===== config.mk =====
export PLATFORM = ihp-sg13g2
export DESIGN_NAME = fifo_controller
export DESIGN_NICKNAME = d
export VERILOG_FILES = /design/src/rtl/fifo_controller.sv
export SDC_FILE = /design/constraint.sdc
export NUM_CORES = 1
export LEC_CHECK = 0
export BUFFER_PORTS_ARGS = -buffer_cell sg13g2_buf_2
export CAP_MARGIN = 40
export CORE_AREA = 20 20 83 86
export CTS_BUF_LIST = sg13g2_buf_16
export DETAILED_ROUTE_END_ITERATION = 8
export DIE_AREA = 0 0 103 106
export HOLD_SLACK_MARGIN = 0.05
export PLACE_DENSITY = 0.6
export SETUP_SLACK_MARGIN = 0.2
export SLEW_MARGIN = 0
export SYNTH_ARGS = -nofsm -noshare
export SYNTH_HDL_FRONTEND = slang
export SYNTH_SLANG_ARGS = --single-unit

===== constraint.sdc =====
create_clock -name clock -period 1.85 [get_ports clock]
set_input_delay 0.0925 -clock clock [delete_from_list [all_inputs] [get_ports clock]]
set_output_delay 0.0925 -clock clock [all_outputs]
set_load 0.02 [all_outputs]

===== src/rtl/fifo_controller.sv =====
// fifo_controller: pointer/flag sequencer for a dual-port RAM FIFO with valid/ready push and pop sides.
// Define FIFO_CONTROLLER_ERROR_FLAGS_EN to add sticky overflow/underflow flags with error_clear.
module fifo_controller #(
  parameter int DATA_WIDTH         = 32,
  parameter int ADDRESS_WIDTH      = 4,
  parameter int ALMOST_FULL_LEVEL  = 2**ADDRESS_WIDTH - 2,
  parameter int ALMOST_EMPTY_LEVEL = 2
) (
  input  logic                     clock,
  input  logic                     reset_n,
  input  logic                     write_valid,
  output logic                     write_ready,
  output logic                     read_valid,
  input  logic                     read_ready,
  output logic                     ram_write_increment,
  output logic                     ram_full,
  output logic [ADDRESS_WIDTH-1:0] ram_write_address,
  output logic [ADDRESS_WIDTH-1:0] ram_read_address,
  output logic                     full,
  output logic                     empty,
  output logic                     almost_full,
  output logic                     almost_empty,
  output logic [ADDRESS_WIDTH:0]   fill_level
`ifdef FIFO_CONTROLLER_ERROR_FLAGS_EN
  ,
  output logic                     overflow,
  output logic                     underflow,
  input  logic                     error_clear
`endif
);
  localparam logic [ADDRESS_WIDTH:0] AF_LEVEL = ALMOST_FULL_LEVEL[ADDRESS_WIDTH:0];
  localparam logic [ADDRESS_WIDTH:0] AE_LEVEL = ALMOST_EMPTY_LEVEL[ADDRESS_WIDTH:0];
  // Data never passes through the controller; the width only has to be legal for the RAM.
  if (DATA_WIDTH < 1) begin : g_bad_data_width
    $error("DATA_WIDTH must be at least 1");
  end
  logic [ADDRESS_WIDTH:0] r_wr_ptr;
  logic [ADDRESS_WIDTH:0] r_rd_ptr;
  logic [ADDRESS_WIDTH:0] r_fill_level;
  logic                   w_push;
  logic                   w_pop;
  assign empty               = r_wr_ptr == r_rd_ptr;
  assign full                = (r_wr_ptr[ADDRESS_WIDTH-1:0] == r_rd_ptr[ADDRESS_WIDTH-1:0]) &&
                               (r_wr_ptr[ADDRESS_WIDTH] != r_rd_ptr[ADDRESS_WIDTH]);
  assign write_ready         = !full;
  assign read_valid          = !empty;
  assign w_push              = write_valid && !full;
  assign w_pop               = read_valid && read_ready;
  assign ram_write_increment = write_valid;
  assign ram_full            = full;
  assign ram_write_address   = r_wr_ptr[ADDRESS_WIDTH-1:0];
  assign ram_read_address    = r_rd_ptr[ADDRESS_WIDTH-1:0];
  assign fill_level          = r_fill_level;
  assign almost_full         = r_fill_level >= AF_LEVEL;
  assign almost_empty        = r_fill_level <= AE_LEVEL;
  always_ff @(posedge clock or negedge reset_n) begin
    if (!reset_n) begin
      r_wr_ptr     <= '0;
      r_rd_ptr     <= '0;
      r_fill_level <= '0;
    end else begin
      if (w_push) r_wr_ptr <= r_wr_ptr + 1'b1;
      if (w_pop) r_rd_ptr <= r_rd_ptr + 1'b1;
      r_fill_level <= (w_push && !w_pop) ? r_fill_level + 1'b1 :
                      (w_pop && !w_push) ? r_fill_level - 1'b1 : r_fill_level;
    end
  end
`ifdef FIFO_CONTROLLER_ERROR_FLAGS_EN
  logic r_overflow;
  logic r_underflow;
  assign overflow  = r_overflow;
  assign underflow = r_underflow;
  always_ff @(posedge clock or negedge reset_n) begin
    if (!reset_n) begin
      r_overflow  <= 1'b0;
      r_underflow <= 1'b0;
    end else if (error_clear) begin
      r_overflow  <= 1'b0;
      r_underflow <= 1'b0;
    end else begin
      if (write_valid && full) r_overflow <= 1'b1;
      if (read_ready && empty) r_underflow <= 1'b1;
    end
  end
`endif
endmodule


==> results of run 1 <==
## state kept, by name (all words and copies together), names as in the netlist
signal,flops
r_wr_ptr,5
r_rd_ptr,5
fill_level,5
## routing by layer
layer / up-vias / global-route usage, %
Metal4: 0 / 0
Metal5: - / 0
Metal1: 369 / -
Metal3: 11 / 5.60
Metal2: 298 / 11.4
## report_power, final
group / internal [mW] / switching (mW)
combinational: 0.315 / 0.368
clock: 0.394 / 0.117
sequential: 0.679 / 0.131
## cell families (layout without fill, tap and decap cells)
logic type      Yosys count  after routing
mux                       5              5
simple gates             31             31
xor+xnor                 21             21
flops                    15             15
compound gates            7              7
buf+inv                  20             41
## worst reg2reg max path, delay by kind of cell (launching register included)
| family | cells | stage delay [ns] |
|---|---|---|
| XOR/XNOR | 2 | 0.25 |
| flip-flops | 1 | 0.23 |
| AND/OR/NAND/NOR | 2 | 0.43 |
| AO/OA/AOI/OAI | 1 | 0.35 |
## Yosys cell counts
cell type and number:
sg13g2_nand3_1 2, sg13g2_nor4_1 1, sg13g2_dfrbpq_1 15, sg13g2_a21o_1 1, sg13g2_mux2_1 4, sg13g2_nor3_1 7
sg13g2_nand4_1 1, sg13g2_and3_1 2, sg13g2_xor2_1 7, sg13g2_mux2_2 1, sg13g2_o21ai_1 5, sg13g2_xnor2_1 14
sg13g2_inv_1 9, sg13g2_nor2_1 11, sg13g2_nand2b_1 1, sg13g2_nand2_1 3, sg13g2_and2_1 2, sg13g2_buf_1 11
sg13g2_a22oi_1 1, sg13g2_and4_1 1
## worst min-delay path by stage
stage,start,end,slack (ns),depth (start not counted)
3_3_place_gp,fill_level[4],fill_level[4],0.29,1
6_report,reset_n,r_wr_ptr[4],0.21,1
5_1_grt,reset_n,r_rd_ptr[4],0.22,1
4_1_cts,reset_n,r_rd_ptr[4],0.21,1
3_5_place_dp,r_wr_ptr[4],r_wr_ptr[4],0.30,1
2_1_floorplan,reset_n,fill_level[0],0.19,0
## final cells by class
class                   instances  area (um2)  share of cell area (%)
multi-input cells              64         738                    37.2
flip-flops and latches         15         735                    37.0
repair buffers                 26         232                    11.7
clock buffers                   5         227                    11.4
inverters                       9        49.0                    2.47
clock inverters                 1        5.44                   0.274
==> run_results.csv, run 1 <==
group,metric,value,unit
synth,post_synth_xor_area_fraction,19.0,%
synth,share_of_the_synthesized_area_in_compound_gates_ao_oa_aoi_oai,4.30,%
routing,route.antenna.remaining_nets,0,
setup_path,slowest_stage,"sg13g2_o21ai_1",
timing,final.min_clock_period,1.38,ns
cts,cts.repair.resized,0,
power,total_leakage_power,126,nW
setup_path,cp.depth,5,
setup_path,worstSetupPathType,"reg2reg",
place,post-place-cells,114,
routing,wl_metal4,89,um
timing,max_fanout_violation_count,0,
worst_hold_path,holdCritPathClass,"in2async",
cts,cts_root_buf,"sg13g2_buf_16",
final_layout,drive_gt1_share,25.0,%
global_route,global_route_wire_length_before_repair,4510,um
setup_path,cp-startpoint,"r_rd_ptr[0]",
routing,drc,0,
timing,finalWorstSetupSlack,0.470,ns
place,dpl.hpwl,2240,um
place,place_congestion,0.510,
flow_run,max-cap-violations,0,
synth,synth_comb_area_leader,"XOR/XNOR gates",
global_route,grt_start_max_net_pins,9,
die,taps,0,
routing,avgViaCountPerCell,5.65,
timing,timing_hold_violations_final,0,
final_layout,final_net_count,125,
setup_path,worst_ep_arrival_time,1.38,ns
setup_path,critical_path_peak_fanout,6,
place,place_ws,0.481,ns
routing,detail_route.wirelength.metal2,1620,um
die,floorplan.io_pins,25,
synth,synth_fp_nets,103,
setup_path,critical_path.reg2reg.endpoint,"r_wr_ptr[4]",
setup_path,worst_ep_required_time,1.85,ns
place,post_dp_cell_area,1750,um2
synth,synth_cell_type_count,20,
timing,setup_viol,0,
setup_path,regToRegStartpoint,"r_rd_ptr[0]",
die,floorplan.initialDensity,42.5,%
final_layout,area_delta_synth_final,24.0,%
cts,cts_tree,"done",
synth,synthesis.yosys.warnings,1,
power,irDropWorstVdd,3.62,mV
place,port-buffer-count,24,
cts,clk_path_buf_depth,2,
routing,metal3_wire_length,1130,um
die,rows,16,
final_layout,mostFrequentLayoutCell,"sg13g2_buf_2",
cts,clk_latency,0.13,ns
setup_path,reg2reg_setup_slack,0.47,ns
synth,post_synthesis_area_per_instance,16.2,um2
final_layout,insertedDiodeCount,0,
timing,maxSlewHeadroom,87.8,%
die,die_height,106,um
setup_path,worst_r2r_path_depth,5,
global_route,grt_use_total,4.04,%
timing,final-max-slew-violation-count,0,
timing,fmaxAchievable,0.725,GHz
global_route,gr-total-overflow,0,
die,core-area,3770,um2
setup_path,worstPathCellList,"xnor2_1, nand4_1, o21ai_1, nor3_1, xor2_1",
timing,worstMarginPinSlew,0.305,ns
timing,final.setup_skew,0.00141,ns
synth,area_share_of_and_or_nand_nor_cells_after_synthesis,17.0,%
final_layout,post-route-cell-area,1990,um2
timing,setup_tns,0,ns
power,design_power_total,2.00,mW
setup_path,worstSetupEndpointType,"flop",
timing,finalHoldWorstSlack,0.212,ns
final_layout,fillers,206,
setup_path,start_kind,"flop",
synth,post_synth_mux_area_share,5.78,%
synth,synth_area_leaders,"sg13g2_dfrbpq_1 46%, sg13g2_xnor2_1 13%, sg13g2_xor2_1 6.3%",
synth,ys_ff_latch,15,
outcome,status,"finished, final reports clean",
routing,top_layer,"Metal4",
die,die_width,103,um
synth,post_synth_instance_area,1600,um2
timing,layout_worst_path_cycle_share,74.6,%
routing,wl_per_cell,23.7,um
cts,cts_htree_levels,2,
routing,detail_route.iter0.violations,26,
synth,synth-seq-area-share,45.9,%
cts,post_cts_hold_buffer_count,0,
power,power.density_cell_area,1010,nW/um2
final_layout,post_layout_utilization_of_the_core,52.6,%
die,die_area,10900,um2
setup_path,worst_setup_path_endpoint,"r_wr_ptr[4]",
setup_path,cpLargestDelayFamily,"simple AND/OR/NAND/NOR gates",
setup_path,critical_path_buf_inv_count,0,
synth,synth.top_cell.area_share,45.9,%
routing,drtPass1Iterations,4,
global_route,via_count_of_the_first_global_routing_pass,697,
cts,clkTransAtPathRegs,0.02,ns
cts,tritoncts.num_buffers,5,
routing,drt-total-wl,2840,um
final_layout,mostFrequentLayoutCells,"24 x sg13g2_buf_2, 15 x sg13g2_dfrbpq_1, 14 x sg13g2_xnor2_1, 11 x sg13g2_nor2_1, 10 x sg13g2_inv_1",
global_route,grt_antenna_before_repair,0,
final_layout,number_of_cells_in_the_finished_layout_apart_from_fillers,120,
routing,via_count,678,
synth,post-synth-top-area-cell,"sg13g2_dfrbpq_1",
synth,syn_inst,99,
timing,grt_setup_unrepaired,"no",
cts,post_cts.repair.setup_buffers,0,
setup_path,worst_path_largest_cell_delay,0.35,ns
cts,clkSinkCount,15,
Note: power is estimated with default switching activity, not from simulation.
==> inputs of run 2 (changes only) <==
==> constraint.sdc (replaced) <==
create_clock -name clock -period 1.35 [get_ports clock]
set_input_delay 0.0675 -clock clock [delete_from_list [all_inputs] [get_ports clock]]
set_output_delay 0.0675 -clock clock [all_outputs]
set_load 0.02 [all_outputs]
==> run_results.csv, run 2 (synthesized netlist as in run 1, its figures left out) <==
group,metric,value,unit
final_layout,multi_input_comb_area,748,um2
timing,worstMarginPinSlew,0.229,ns
timing,timing_hold_violations_final,0,
routing,drc,0,
setup_path,worst_setup_path_endpoint,"r_rd_ptr[2]",
timing,finalWorstSetupSlack,0.259,ns
outcome,status,"finished, final reports clean",
power,seq_power_share,39.3,%
cts,cts_htree_levels,2,
final_layout,area_delta_synth_final,30.7,%
die,floorplan.initialDensity,42.5,%
global_route,global_route_wire_length_before_repair,4570,um
timing,grt_setup_unrepaired,"no",
global_route,grt_start_max_net_pins,9,
global_route,via_count_of_the_first_global_routing_pass,718,
die,die_height,106,um
setup_path,critical_path_most_common_cell,"sg13g2_buf_2",
timing,setup_tns,0,ns
timing,final-max-slew-violation-count,0,
setup_path,cp-startpoint,"r_rd_ptr[2]",
place,port-buffer-count,24,
timing,fmaxAchievable,0.917,GHz
timing,final.setup_skew,0.000316,ns
setup_path,worstSetupEndpointType,"flop",
setup_path,critical_path_peak_fanout,4,
die,rows,16,
timing,max_fanout_violation_count,0,
die,die_area,10900,um2
final_layout,insertedDiodeCount,0,
die,taps,0,
setup_path,slowest_stage,"sg13g2_dfrbpq_2",
routing,drt-total-wl,2850,um
power,power.density_cell_area,1360,nW/um2
setup_path,worst_r2r_path_depth,7,
routing,route.antenna.remaining_nets,0,
place,dpl.hpwl,2170,um
cts,post_cts_hold_buffer_count,0,
final_layout,final_net_count,136,
cts,tritoncts.num_buffers,5,
power,share_comb_of_total_power,35.9,%
power,switching_power_of_the_nets,862,uW
die,floorplan.io_pins,25,
global_route,gr-total-overflow,0,
setup_path,worst_ep_arrival_time,1.10,ns
setup_path,critical_path.reg2reg.endpoint,"r_rd_ptr[2]",
final_layout,mostFrequentLayoutCell,"sg13g2_buf_2",
routing,via_count,709,
place,place_congestion,0.510,
setup_path,start_kind,"flop",
timing,layout_worst_path_cycle_share,80.8,%
power,p_clk_share,24.7,%
place,place_ws,0.183,ns
timing,final.min_clock_period,1.09,ns
die,die_width,103,um
die,core-area,3770,um2
setup_path,worstSetupPathType,"reg2reg",
timing,maxSlewHeadroom,90.9,%
cts,clk_latency,0.13,ns
cts,clkSinkCount,15,
setup_path,reg2reg_setup_slack,0.26,ns
timing,setup_viol,0,
routing,avgViaCountPerCell,5.41,
final_layout,drive_gt1_share,32.1,%
setup_path,regToRegStartpoint,"r_rd_ptr[2]",
final_layout,seq_area,748,um2
power,internal_power,1.97,mW
worst_hold_path,holdCritPathClass,"in2reg",
final_layout,mostFrequentLayoutCells,"27 x sg13g2_buf_2, 14 x sg13g2_xnor2_1, 11 x sg13g2_nor2_1, 10 x sg13g2_inv_1, 10 x sg13g2_buf_1",
setup_path,worstPathCellList,"xnor2_1, nand4_1, buf_2, o21ai_1, buf_2, nor3_1, xor2_1",
setup_path,worst_path_largest_cell_delay,0.20,ns
timing,finalHoldWorstSlack,0.170,ns
setup_path,worst_ep_required_time,1.35,ns
flow_run,max-cap-violations,0,
global_route,grt_use_total,4.04,%
final_layout,fillers,197,
routing,wl_per_cell,21.8,um
global_route,grt_antenna_before_repair,0,
worst_hold_path,min-delay-start,"write_valid",
cts,cts_tree,"done",
cts,clk_path_buf_depth,2,
power,irDropWorstVdd,8.13,mV
routing,detail_route.iter0.violations,24,
power,power_switching_share,30.4,%
power,total_leakage_power,124,nW
cts,cts_root_buf,"sg13g2_buf_16",
cts,clkTransAtPathRegs,0.02,ns
routing,drtPass1Iterations,4,
==> run 2: cell types whose count changed in the layout (fill, tap and decap cells not counted), sizes merged <==
| cell | change |
|---|---|
| buf | +11 |
==> run 2: worst min path at each step <==
stage	endpoint	slack, ns	depth (start not counted)
finish	fill_level[0]	0.17	3
floorplan	fill_level[0]	0.16	0
detailed placement	r_rd_ptr[4]	0.30	1
global route	r_wr_ptr[1]	0.19	1
CTS	fill_level[0]	0.17	3
global placement	r_rd_ptr[4]	0.30	1
==> run 2: layout make-up <==
type / instances / share of cell area (%)
sequential: 15 / 35.7
multi-input combinational: 64 / 35.7
timing repair buffer: 37 / 15.2
clock buffer: 5 / 10.8
inverter: 9 / 2.34
clock inverter: 1 / 0.260
==> run 2: what timing repair did <==
item                       CTS  global route
pin swaps                    3             5
setup endpoints to repair    6            16
setup buffers                4             6
cloned                       0             0
resized for setup            2             8
==> run 2: worst max-delay path, delay by kind of cell (launching register included) <==
kind | cells | cell delay, ns
AO/OA/AOI/OAI | 1 | 0.11
XOR/XNOR | 2 | 0.20
buffers and inverters | 2 | 0.24
flip-flops | 1 | 0.20
AND/OR/NAND/NOR | 2 | 0.21
==> run 2: metal layers <==
| layer | part of all wire (%) | up-vias | global-route usage [%] | wire, um |
|---|---|---|---|---|
| Metal1 | - | 393 | - | - |
| Metal3 | 41 | 8 | 5.79 | 1180 |
| Metal2 | 58 | 308 | 11.2 | 1650 |
| Metal5 | 0 | - | 0 | 0 |
| Metal4 | 0.84 | 0 | 0 | 24 |
==> run 2: power by group through the flow <==
stage	Clock [mW]	Sequential, mW	Combinational (mW)
final	0.702	1.12	1.02
after global routing	0.733	1.14	1.12
after CTS	0.711	1.11	0.980
after detailed placement	0	1.11	0.950
after global placement	0	1.11	0.953
after floorplan	0	1.11	0.658
==> run 2: metrics by stage <==
| stage | total power, mW | util, % | instance area (um2) | instances |
|---|---|---|---|---|
| global route | 3.00 | 55.5 | 2090 | 131 |
| finish | 2.84 | 55.5 | 2090 | 131 |
| detailed placement | 2.06 | 46.7 | 1760 | 115 |
| CTS | 2.80 | 53.8 | 2030 | 125 |
| global placement | 2.06 | 46.7 | 1760 | 115 |
| floorplan | 1.77 | - | 1600 | 99 |
==> inputs of run 3 (changes only) <==
==> constraint.sdc (replaced) <==
create_clock -name clock -period 1.1 [get_ports clock]
set_input_delay 0.055 -clock clock [delete_from_list [all_inputs] [get_ports clock]]
set_output_delay 0.055 -clock clock [all_outputs]
set_load 0.02 [all_outputs]
==> run_results.csv, run 3 (synthesized netlist as in run 1, its figures left out) <==
group,metric,value,unit
setup_path,critical_path_buf_inv_count,0,
setup_path,worstPathCellList,"xnor2_1, and4_2, mux2_1, mux2_1, xor2_1",
timing,setup_viol,0,
final_layout,mostFrequentLayoutCells,"25 x sg13g2_buf_2, 17 x sg13g2_buf_1, 14 x sg13g2_xnor2_1, 10 x sg13g2_inv_1, 9 x sg13g2_dfrbpq_1",
power,power.density_cell_area,1630,nW/um2
final_layout,insertedDiodeCount,0,
cts,clkSinkCount,15,
timing,final.setup_skew,0.00159,ns
power,total_leakage_power,112,nW
cts,clkTransAtPathRegs,0.02,ns
setup_path,worst_path_largest_cell_delay,0.23,ns
outcome,status,"finished, final reports clean",
timing,maxSlewHeadroom,92.6,%
setup_path,worst_ep_required_time,1.11,ns
place,post-place-cells,126,
cts,clk_path_buf_depth,2,
die,taps,0,
cts,post_cts_hold_buffer_count,0,
power,irDropWorstVdd,24.1,mV
global_route,global_route_wire_length_before_repair,4820,um
routing,drtPass1Iterations,4,
routing,metal3_wire_length,1180,um
die,floorplan.initialDensity,42.5,%
setup_path,worst_ep_arrival_time,1.08,ns
cts,cts_root_buf,"sg13g2_buf_16",
place,post_dp_cell_area,1860,um2
timing,worstMarginPinSlew,0.185,ns
timing,grt_setup_unrepaired,"yes",
setup_path,start_kind,"flop",
setup_path,critical_path_most_common_cell,"sg13g2_mux2_1",
timing,layout_worst_path_cycle_share,97.4,%
final_layout,drive_gt1_share,38.7,%
place,port-buffer-count,24,
routing,drc,0,
place,place_congestion,0.508,
timing,timing_hold_violations_final,0,
routing,wl_metal4,53,um
die,floorplan.io_pins,25,
final_layout,area_delta_synth_final,42.4,%
routing,via_count,745,
die,rows,16,
setup_path,critical_path_peak_fanout,3,
routing,wl_per_cell,21.7,um
timing,max_fanout_violation_count,0,
timing,final.min_clock_period,1.07,ns
final_layout,mostFrequentLayoutCell,"sg13g2_buf_2",
global_route,grt_use_total,4.25,%
final_layout,number_of_cells_in_the_finished_layout_apart_from_fillers,142,
cts,cts_tree,"done",
setup_path,slowest_stage,"sg13g2_and4_2",
setup_path,worstSetupEndpointType,"flop",
cts,clk_latency,0.13,ns
flow_run,max-cap-violations,0,
routing,route.antenna.remaining_nets,0,
final_layout,final_net_count,145,
routing,detail_route.wirelength.metal2,1850,um
setup_path,cpLargestDelayFamily,"multiplexers",
die,die_area,10900,um2
global_route,gr-total-overflow,0,
global_route,grt_start_max_net_pins,9,
die,die_width,103,um
worst_hold_path,holdCritPathClass,"in2async",
cts,tritoncts.num_buffers,5,
die,core-area,3770,um2
global_route,grt_antenna_before_repair,0,
place,dpl.hpwl,2340,um
timing,final-max-slew-violation-count,0,
die,die_height,106,um
final_layout,post-route-cell-area,2280,um2
routing,avgViaCountPerCell,5.25,
timing,fmaxAchievable,0.933,GHz
global_route,via_count_of_the_first_global_routing_pass,748,
final_layout,post_layout_utilization_of_the_core,60.4,%
cts,cts_htree_levels,2,
routing,top_layer,"Metal4",
routing,detail_route.iter0.violations,37,
setup_path,worstSetupPathType,"reg2reg",
routing,drt-total-wl,3090,um
==> run 3: timing repair <==
item                       in CTS  in global routing
setup buffers                   5                  3
pin swaps                      10                  3
setup endpoints to repair      20                 20
resized for setup              15                  7
==> run 3: metal layers <==
layer	GRT usage (%)	vias to the layer above
Metal1	-	413
Metal5	0	-
Metal3	6.02	12
Metal2	11.9	320
Metal4	0	0
==> run 3: report_power, final <==
part	internal, mW	switching (mW)
sequential	1.16	0.146
combinational	0.737	0.793
clock	0.668	0.211
==> run 3: area by class of cell <==
type,count,area [um2]
multi-input cells,64,795
clock inverters,3,16.3
fillers,204,1490
inverters,9,52.6
clock buffers,5,227
flip-flops and latches,15,746
repair buffers,46,445
==> run 3: through the flow <==
stage	setup slack (ns)	total power [mW]	hold WS, ns	TNS [ns]
floorplan	-0.0278	2.19	0.152	-0.0688
global route	-0.0226	3.92	0.184	-0.0628
global placement	0.0334	2.60	0.297	0
detailed placement	-0.00131	2.63	0.298	-0.00131
CTS	0.0328	3.65	0.169	0
finish	0.0282	3.72	0.171	0
==> run 3: path summary, 6_finish.rpt <==
path,startpoint,end,slack (ns),cells after the start
min in group clock,read_ready,fill_level[0],0.19,3
worst max register to register,r_rd_ptr[2],fill_level[3],0.03,5
max in group asynchronous,reset_n,fill_level[4],0.72,2
worst max-delay path,r_rd_ptr[2],fill_level[3],0.03,5
worst min-delay path,reset_n,r_wr_ptr[4],0.17,1
worst min register to register,r_rd_ptr[4],r_rd_ptr[4],0.31,1
